--- src/rtl/mem_access_unit.sv ---
// MEM-stage request unit feeding the data-cache/uncache wrapper.
// Optional feature: define MEM_RESULT_BYPASS_EN to return results in the ACCESS cycle.
module mem_access_unit #(
  parameter bit K0_UNCACHED = 1'b0,
  parameter bit MAP_KSEG01  = 1'b1
) (
  input  logic        clk,
  input  logic        rst,
  input  logic        ex_valid,
  input  logic [3:0]  ex_mem_op,
  input  logic [31:0] ex_addr,
  input  logic [31:0] ex_wdata,
  output logic        mem_allowin,
  output logic [31:0] cpu_addr,
  output logic [3:0]  cpu_byteenable,
  output logic        cpu_read,
  output logic        cpu_write,
  output logic [31:0] cpu_wrdata,
  output logic        cpu_kseg0_uncache,
  output logic        cpu_addr_illegal,
  output logic        new_lw_ins_tocache,
  input  logic [31:0] cpu_rddata,
  input  logic        cpu_stall,
  output logic        wb_valid,
  input  logic        wb_ready,
  output logic [31:0] wb_data,
  output logic        wb_exc,
  output logic        wb_exc_store,
  output logic [31:0] wb_badvaddr
);

  typedef enum logic [1:0] {IDLE, ACCESS, DONE} state_t;

  typedef enum logic [1:0] {SZ_NONE, SZ_BYTE, SZ_HALF, SZ_WORD} size_t;

  state_t      state_q, state_d;
  logic [3:0]  op_q, op_d;
  logic [31:0] addr_q, addr_d;
  logic [31:0] wdata_q, wdata_d;
  logic [31:0] res_q, res_d;
  logic        exc_q, exc_d;
  logic        first_q, first_d;

  size_t       size_cur;
  size_t       size_new;
  logic        misaligned;
  logic [31:0] lane;
  logic [31:0] ext;
  logic        bypass_fire;
  logic        accept;
  logic        in_acc;
  logic        in_done;

  function automatic size_t op_size(input logic [3:0] op);
    case (op)
      4'b0000, 4'b0001, 4'b1000: op_size = SZ_BYTE;
      4'b0010, 4'b0011, 4'b1001: op_size = SZ_HALF;
      4'b0100, 4'b1010:          op_size = SZ_WORD;
      default:                   op_size = SZ_NONE;
    endcase
  endfunction

  always_ff @(posedge clk or negedge rst) begin
    if (!rst) begin
      state_q <= IDLE;
      op_q    <= '0;
      addr_q  <= '0;
      wdata_q <= '0;
      res_q   <= '0;
      exc_q   <= 1'b0;
      first_q <= 1'b0;
    end else begin
      state_q <= state_d;
      op_q    <= op_d;
      addr_q  <= addr_d;
      wdata_q <= wdata_d;
      res_q   <= res_d;
      exc_q   <= exc_d;
      first_q <= first_d;
    end
  end

  always_comb begin
    in_acc   = (state_q == ACCESS);
    in_done  = (state_q == DONE);
    size_cur = op_size(op_q);
    size_new = op_size(ex_mem_op);
    lane     = cpu_rddata >> {addr_q[1:0], 3'b000};
    case (op_q)
      4'b0000: ext = {{24{lane[7]}}, lane[7:0]};
      4'b0001: ext = {24'h0, lane[7:0]};
      4'b0010: ext = {{16{lane[15]}}, lane[15:0]};
      4'b0011: ext = {16'h0, lane[15:0]};
      4'b0100: ext = cpu_rddata;
      default: ext = '0;
    endcase
`ifdef MEM_RESULT_BYPASS_EN
    bypass_fire = in_acc && !cpu_stall && wb_ready;
`else
    bypass_fire = 1'b0;
`endif
    mem_allowin = (state_q == IDLE) || (in_done && wb_ready) || bypass_fire;
    accept      = ex_valid && mem_allowin;
    misaligned  = ((size_new == SZ_HALF) && ex_addr[0]) ||
                  ((size_new == SZ_WORD) && (ex_addr[1:0] != 2'b00));
  end

  always_comb begin
    state_d = state_q;
    op_d    = op_q;
    addr_d  = addr_q;
    wdata_d = wdata_q;
    res_d   = res_q;
    exc_d   = exc_q;
    first_d = 1'b0;
    case (state_q)
      ACCESS: begin
        if (!cpu_stall) begin
          res_d   = ext;
          exc_d   = 1'b0;
          state_d = bypass_fire ? IDLE : DONE;
        end
      end
      DONE: begin
        if (wb_ready) state_d = IDLE;
      end
      default: ;
    endcase
    // A new accept overrides the hand-off targets chosen above.
    if (accept) begin
      op_d    = ex_mem_op;
      addr_d  = ex_addr;
      wdata_d = ex_wdata;
      res_d   = '0;
      if (size_new == SZ_NONE) begin
        exc_d   = 1'b0;
        state_d = DONE;
      end else if (misaligned) begin
        exc_d   = 1'b1;
        state_d = DONE;
      end else begin
        exc_d   = 1'b0;
        first_d = 1'b1;
        state_d = ACCESS;
      end
    end
  end

  always_comb begin
    cpu_read           = in_acc && !op_q[3];
    cpu_write          = in_acc && op_q[3];
    cpu_addr_illegal   = 1'b0;
    new_lw_ins_tocache = in_acc && first_q;
    cpu_byteenable     = '0;
    cpu_wrdata         = '0;
    cpu_addr           = '0;
    cpu_kseg0_uncache  = 1'b0;
    if (in_acc) begin
      case (size_cur)
        SZ_BYTE: begin
          cpu_byteenable = 4'b0001 << addr_q[1:0];
          cpu_wrdata     = {4{wdata_q[7:0]}};
        end
        SZ_HALF: begin
          cpu_byteenable = 4'b0011 << addr_q[1:0];
          cpu_wrdata     = {2{wdata_q[15:0]}};
        end
        SZ_WORD: begin
          cpu_byteenable = 4'b1111;
          cpu_wrdata     = wdata_q;
        end
        default: ;
      endcase
      if (MAP_KSEG01 && (addr_q[31:30] == 2'b10)) cpu_addr = {3'b000, addr_q[28:0]};
      else                                         cpu_addr = addr_q;
      cpu_kseg0_uncache = (addr_q[31:29] == 3'b101) ||
                          (K0_UNCACHED && (addr_q[31:29] == 3'b100));
    end
    wb_valid     = in_done || bypass_fire;
    wb_exc       = in_done && exc_q;
    wb_exc_store = in_done && exc_q && op_q[3];
    wb_badvaddr  = (in_done && exc_q) ? addr_q : '0;
    if (in_done)          wb_data = res_q;
    else if (bypass_fire) wb_data = ext;
    else                  wb_data = '0;
  end

endmodule
--- config.mk ---
export PLATFORM = asap7
export DESIGN_NAME = mem_access_unit
export DESIGN_NICKNAME = d
export VERILOG_FILES = /design/src/rtl/mem_access_unit.sv
export SDC_FILE = /design/constraint.sdc
export NUM_CORES = 1
export LEC_CHECK = 0
export BUFFER_PORTS_ARGS = -buffer_cell BUFx2_ASAP7_75t_R
export CAP_MARGIN = 0
export CELL_PAD_IN_SITES_DETAIL_PLACEMENT = 1
export CELL_PAD_IN_SITES_GLOBAL_PLACEMENT = 2
export CORE_ASPECT_RATIO = 1.5
export CORE_MARGIN = 1
export CORE_UTILIZATION = 32
export CORNER = WC
export DETAILED_ROUTE_END_ITERATION = 7
export PLACE_DENSITY_LB_ADDON = 0.1
export SETUP_SLACK_MARGIN = 30.0
export SKIP_CTS_REPAIR_TIMING = 1
export SKIP_LAST_GASP = 1
export SLEW_MARGIN = 15
export SYNTH_ARGS = -nofsm -noshare
export SYNTH_HDL_FRONTEND = slang
export SYNTH_SLANG_ARGS = --single-unit
--- constraint.sdc ---
# times in ps, capacitances in fF
create_clock -name clk -period 580 [get_ports clk]
set_clock_uncertainty 5 [all_clocks]
set_input_delay 58 -clock clk [delete_from_list [all_inputs] [get_ports clk]]
set_output_delay 58 -clock clk [all_outputs]
set_load 1 [all_outputs]
==> results of run 1 <==
-- per-stage QoR --
stage | cell area (um2) | power (mW)
floorplan | 100 | 0.730
global placement | 120 | 0.840
detailed placement | 120 | 0.842
CTS | 121 | 0.935
global route | 135 | 1.04
finish | 135 | 0.990
-- Yosys cell counts (all sizes together) --
cell type    n
TIELO        1
OA21        11
AO31         1
AND2        36
OA211       20
OR5          1
INV         72
AO22         8
AO221       26
BUF         76
AO211        2
DFFASRHQN  104
AO32        33
TIEHI        1
AO21       100
AOI21       15
OR2         22
OR4          2
NOR2       133
NAND3        1
OR3          5
NAND2       11
OAI21        9
AND3        47
-- final cells by class --
cell class	instances	area, um2	share of cell area, %
clock buffers	11	1.20	0.883
clock inverters	5	0.481	0.355
inverters	72	3.22	2.38
multi-input cells	485	47.6	35.1
flip-flops and latches	104	39.4	29.1
well taps	156	4.55	3.36
tie cells	105	4.59	3.39
repair buffers	435	34.4	25.4
-- power by group through the flow --
stage	Sequential (mW)	Combinational [mW]	Clock [mW]
3_5_place_dp	0.324	0.518	0
3_3_place_gp	0.324	0.516	0
6_report	0.317	0.579	0.0936
4_1_cts	0.320	0.519	0.0958
2_1_floorplan	0.310	0.419	0
5_1_grt	0.324	0.610	0.101
-- final timing paths --
| path | start | endpoint | slack [ps] | cells after the start |
|---|---|---|---|---|
| setup / recovery | op_q[3] | cpu_wrdata[31] | -10 | 8 |
| hold / removal | ex_mem_op[0] | op_q[0] | 8 | 3 |
| setup reg to reg | state_q[0] | res_q[23] | 93 | 6 |
| hold reg to reg | exc_q | exc_q | 75 | 1 |
| max in group asynchronous | rst | addr_q[18] | 323 | 8 |
| min in group asynchronous | rst | res_q[21] | 27 | 5 |
-- worst max-delay path, stage by stage (launching register included) --
cell and delay (ps):
DFFASRHQNx1 111, BUFx3 40, OA211x2 57, BUFx6f 31, AO21x2 52, OR2x2 43
OAI21x1 13, AO32x1 46, BUFx3 30
-- cells by family after synthesis --
family          Yosys count
compound gates          225
buf+inv                 148
flops                   104
other cells               2
simple gates            258
-- sequential cells by signal, summed over array words and instances, names as in the netlist --
signal	flops
state_q	2
wdata_q	32
res_q	32
addr_q	32
exc_q	1
op_q	4
first_q	1
-- layer usage --
metal	up-vias	GRT usage [%]	share of wire, %
M1	3348	-	-
M2	4851	19.0	37
M3	440	20.2	51
M4	126	4.61	8.2
M5	0	3.18	4.0
M6	0	0	0
M7	-	0	0
==> run summary, run 1 <==
status = finished, violations left
violated checks = negative setup slack
Port Buffers = 244
vias in the first global route = 7713
Routed M4 length = 261 um
RSZ-0062 raised after global routing = yes
register area share after synthesis = 41.1%
Skew-Pair Late Insertion Delay = 104 ps
final setup TNS = -48.7 ps
Psw = 424 uW
fin nets = 1317
Avg WL per Cell = 2.31 um
largest net degree at the start of global routing = 65
Total GRT Usage = 9.63%
via count of the routed design = 8765
M3 routed WL = 1620 um
TritonCTS buffer count = 9
clk buf depth = 2
dpl ws = 81.5 ps
largest family of logic cells by synthesized area = compound AO/OA/AOI/OAI gates
Yosys top cell area share = 41.1%
fmax = 1700 MHz
Comb power frac = 58.5%
Layout area overhead = 41.2%
initial cell density of the core = 32.3%
Die X-Extent = 16.1 um
# placed instances = 1195
clk root buf = BUFx4
IO Count = 246
Power Density = 7310 nW/um2
distinct cell type count after synthesis = 29
post-route minimum period = 590 ps
CP startpoint kind = flop
Worst Path Required = 517 ps
cell accounting for the most synthesized area = DFFASRHQNx1
Yosys reg bits = 104
Crit Path Max Fanout = 7
peak supply drop = 1.89 mV
worst slack on hold paths = 8.43 ps
total of max-cap violations = 0
final WL = 3170 um
Initial DRC Count = 186
P_leak = 1550 nW
Syn Inst Count = 737
FILL cells = 2155
synthesized area = 95.9 um2
Clk network pwr share = 9.5%
H-tree level count = 3
die height = 23.2 um
Ys Warns = 1
Worst Path Arrival = 527 ps
simple-gate area share of the yosys netlist = 23.7%
compound-cell area share of the yosys netlist = 25.5%
Slew Viols, Final = 0
most frequent cells in the layout = BUFx2, NOR2x1, DFFASRHQNx1, TIEHIx1, AO21x1
CTS tree = built
CP Capture Type = primary output
slew margin rel. = 43.2%
worst hold path class = primary input to flop
Die Area = 374 um2
Setup WS post-layout = -9.60 ps
CTS clk-pin slew, worst paths = 49 ps
cell row count = 78
total grt overflow = 0
fraction of layout cells with a size suffix above 1 = 45.8%
sequential fraction of design power = 32.1%
final non-filler cell total = 1373
final core utilization = 45.6%
Synth area leaders = DFFASRHQNx1, NOR2x1, AO21x1, BUFx2, AND3x1
final worst path period share = 102%
RD Place Congestion = 0.575
drt first pass iters = 4
Post-DP HPWL = 2370 um
# clock sinks = 104
diode count = 0
Adder-Cell Fraction of Synth Area = 0%
commonest non-fill, non-tap cell in the layout = BUFx2
xor and xnor area share after synthesis = 0%
DRC violations left = 0
CORE AREA = 297 um2
Crit Path Class = flop to primary output
Post-Syn Area per Cell = 0.130 um2
Internal Pwr Total = 564 uW
Final Hold Fails = 0
Worst Max-Slew Pin Slew = 182 ps
post-route ant nets = 0
number of setup violations in the final report = 12
M2 wire length = 1160 um
Vias/cell = 6.38
first-pass GRT wire length = 4440 um
Switching Share = 42.9%
No activity file was read; power rests on OpenSTA's default activity.
==> run 2: changes to the inputs <==
--- a/config.mk
+++ b/config.mk
@@ -11,9 +11,10 @@
 export CELL_PAD_IN_SITES_GLOBAL_PLACEMENT = 2
 export CORE_ASPECT_RATIO = 1.5
 export CORE_MARGIN = 1
-export CORE_UTILIZATION = 32
+export CORE_UTILIZATION = 29
 export CORNER = WC
 export DETAILED_ROUTE_END_ITERATION = 7
+export HOLD_SLACK_MARGIN = 15.0
 export PLACE_DENSITY_LB_ADDON = 0.1
 export SETUP_SLACK_MARGIN = 30.0
 export SKIP_CTS_REPAIR_TIMING = 1
==> constraint.sdc (replaced) <==
# times in ps, capacitances in fF
create_clock -name clk -period 490 [get_ports clk]
set_clock_uncertainty 5 [all_clocks]
set_input_delay 49 -clock clk [delete_from_list [all_inputs] [get_ports clk]]
set_output_delay 49 -clock clk [all_outputs]
set_load 1 [all_outputs]
==> run summary, run 2 (same netlist as run 1, synthesis figures left out) <==
status = finished, violations left
violated checks = negative setup slack
via count of the routed design = 8921 (+1.8%)
Post-DP HPWL = 2500 um (+5.5%)
crit path cell chain = OA211x2 -> AO21x2 -> AND2x2 -> OR3x1 -> AO21x2 -> BUFx3
drt first pass iters = 4 (unchanged)
CP Capture Type = primary output
CP top delay family = compound AO/OA/AOI/OAI gates
CP max stage cell = DFFASRHQNx1
Switching Share = 42.0% (-0.86 points)
Avg WL per Cell = 2.46 um (+6.3%)
total of max-cap violations = 0 (unchanged)
Worst Max-Slew Pin Slew = 208 ps (+25.9 ps)
final non-filler cell total = 1389 (+1.2%)
Crit Path Max Fanout = 6 (-1)
final worst path period share = 112%
Initial DRC Count = 209 (+12%)
final setup TNS = -1429 ps (-1380 ps)
CTS clk-pin slew, worst paths = 29 ps (-20 ps)
P_leak = 1580 nW (+1.6%)
H-tree level count = 3 (unchanged)
Slew Viols, Final = 0 (unchanged)
largest net degree at the start of global routing = 65 (unchanged)
Clk network pwr share = 10.4% (+0.9 points)
# clock sinks = 104 (unchanged)
Total GRT Usage = 9.44% (-0.19 points)
peak supply drop = 2.46 mV (+30%)
dpl ws = 15.1 ps (-66.5 ps)
GRT Max-Usage Layer = M2
Skew-Pair Late Insertion Delay = 83 ps (-22 ps)
Final Hold Fails = 0 (unchanged)
clk root buf = BUFx8
vias in the first global route = 7921 (+2.7%)
grt M2 use = 19.4% (+0.33 points)
die height = 24.3 um (+4.6%)
post-route ant nets = 0 (unchanged)
# placed instances = 1217 (+1.8%)
Vias/cell = 6.42 (+0.61%)
FILL cells = 2285 (+6.0%)
DRC violations left = 0 (unchanged)
diode count = 0 (unchanged)
Die X-Extent = 16.9 um (+4.4%)
cell row count = 82 (+5.1%)
Setup WS post-layout = -58.5 ps (-48.9 ps)
Internal Pwr Total = 708 uW (+26%)
Port Buffers = 244 (unchanged)
Reg area = 39.4 um2 (unchanged)
RSZ-0062 raised after global routing = yes
CORE AREA = 328 um2 (+10%)
slew margin rel. = 35.2% (-8.1 points)
worst slack on hold paths = 13.0 ps (+4.61 ps)
CP startpoint kind = flop
IO Count = 246 (unchanged)
Psw = 514 uW (+21%)
number of setup violations in the final report = 50 (+38)
clk buf depth = 2 (unchanged)
post-route minimum period = 549 ps
Worst Path Required = 436 ps (-81 ps)
total grt overflow = 0 (unchanged)
sequential fraction of design power = 31.0% (-1.1 points)
CTS tree = built
Comb power frac = 58.6% (about the same)
Crit Path Class = flop to primary output
fmax = 1820 MHz
max incr delay on CP = 115 ps (+4 ps)
fraction of layout cells with a size suffix above 1 = 46.4% (+0.60 points)
Die Area = 409 um2 (+9.2%)
top flop regs = addr_q (32), res_q (32), wdata_q (32)
Worst Path Arrival = 495 ps (-32 ps)
Power Density = 8920 nW/um2 (+22%)
Layout area overhead = 43.0%
most frequent cells in the layout = BUFx2, NOR2x1, DFFASRHQNx1, TIEHIx1, AO21x1
initial cell density of the core = 29.3% (-3.0 points)
RD Place Congestion = 0.570 (-0.85%)
TritonCTS buffer count = 9 (unchanged)
worst hold path class = primary input to asynchronous set/reset pin
fin nets = 1327 (+0.76%)
M3 Use GR = 19.0% (-1.2 points)
final WL = 3410 um (+7.5%)
Multi-input gate area = 47.6 um2 (about the same)
commonest non-fill, non-tap cell in the layout = BUFx2
CP most frequent cell = AO21x2
M4 GRT Util = 4.29% (-0.32 points)
first-pass GRT wire length = 4690 um (+5.7%)
Critical path buffers and inverters = 1 (-2)
[run 2: stage by stage]
step | cell area (um2) | total power, mW | utilization (%)
2_1_floorplan | 100 | 0.864 | -
3_3_place_gp | 121 | 1.01 | 36.9
3_5_place_dp | 121 | 1.01 | 36.9
4_1_cts | 123 | 1.14 | 37.5
5_1_grt | 137 | 1.28 | 41.9
6_report | 137 | 1.22 | 41.9
[run 2: area by class of cell]
class / count / share of cell area, %
Timing Repair Buffer: 446 / 25.9
Multi-Input combinational cell: 484 / 34.7
Tap cell: 164 / 3.49
Clock buffer: 11 / 1.33
Clock inverter: 3 / 0.170
Inverter: 72 / 2.38
Sequential cell: 104 / 28.7
Tie cell: 105 / 3.35
[run 2: power by group through the flow]
stage                     clock network (mW)  registers [mW]  logic (mW)
after global routing                   0.137           0.387       0.754
after CTS                              0.131           0.382       0.629
after global placement                     0           0.386       0.624
after floorplan                            0           0.367       0.496
final                                  0.127           0.380       0.717
after detailed placement                   0           0.385       0.627
[run 2: worst paths after layout]
check / end / from / depth (start not counted) / slack (ps)
min reg2reg: exc_q / exc_q / 1 / 76
max in group asynchronous: res_q[8] / rst / 3 / 308
min in group clk: wdata_q[2] / ex_wdata[2] / 3 / 19
max: cpu_byteenable[3] / op_q[1] / 6 / -59
min: res_q[29] / rst / 2 / 13
max reg2reg: res_q[21] / state_q[0] / 6 / 40
[run 2: routing by layer]
layer / wire length (um) / up-vias / share of wire, %
M4: 294 / 119 / 8.6
M7: 0 / - / 0
M6: 0 / 0 / 0
M5: 133 / 0 / 3.9
M3: 1710 / 483 / 50
M2: 1270 / 4955 / 37
M1: - / 3364 / -
[run 2: worst register-to-register path: stages (launching register included)]
cell and delay (ps):
DFFASRHQNx1 107, INVx2 31, BUFx2 44, AND3x1 57, AND3x1 45, OA211x2 76, AO221x1 57
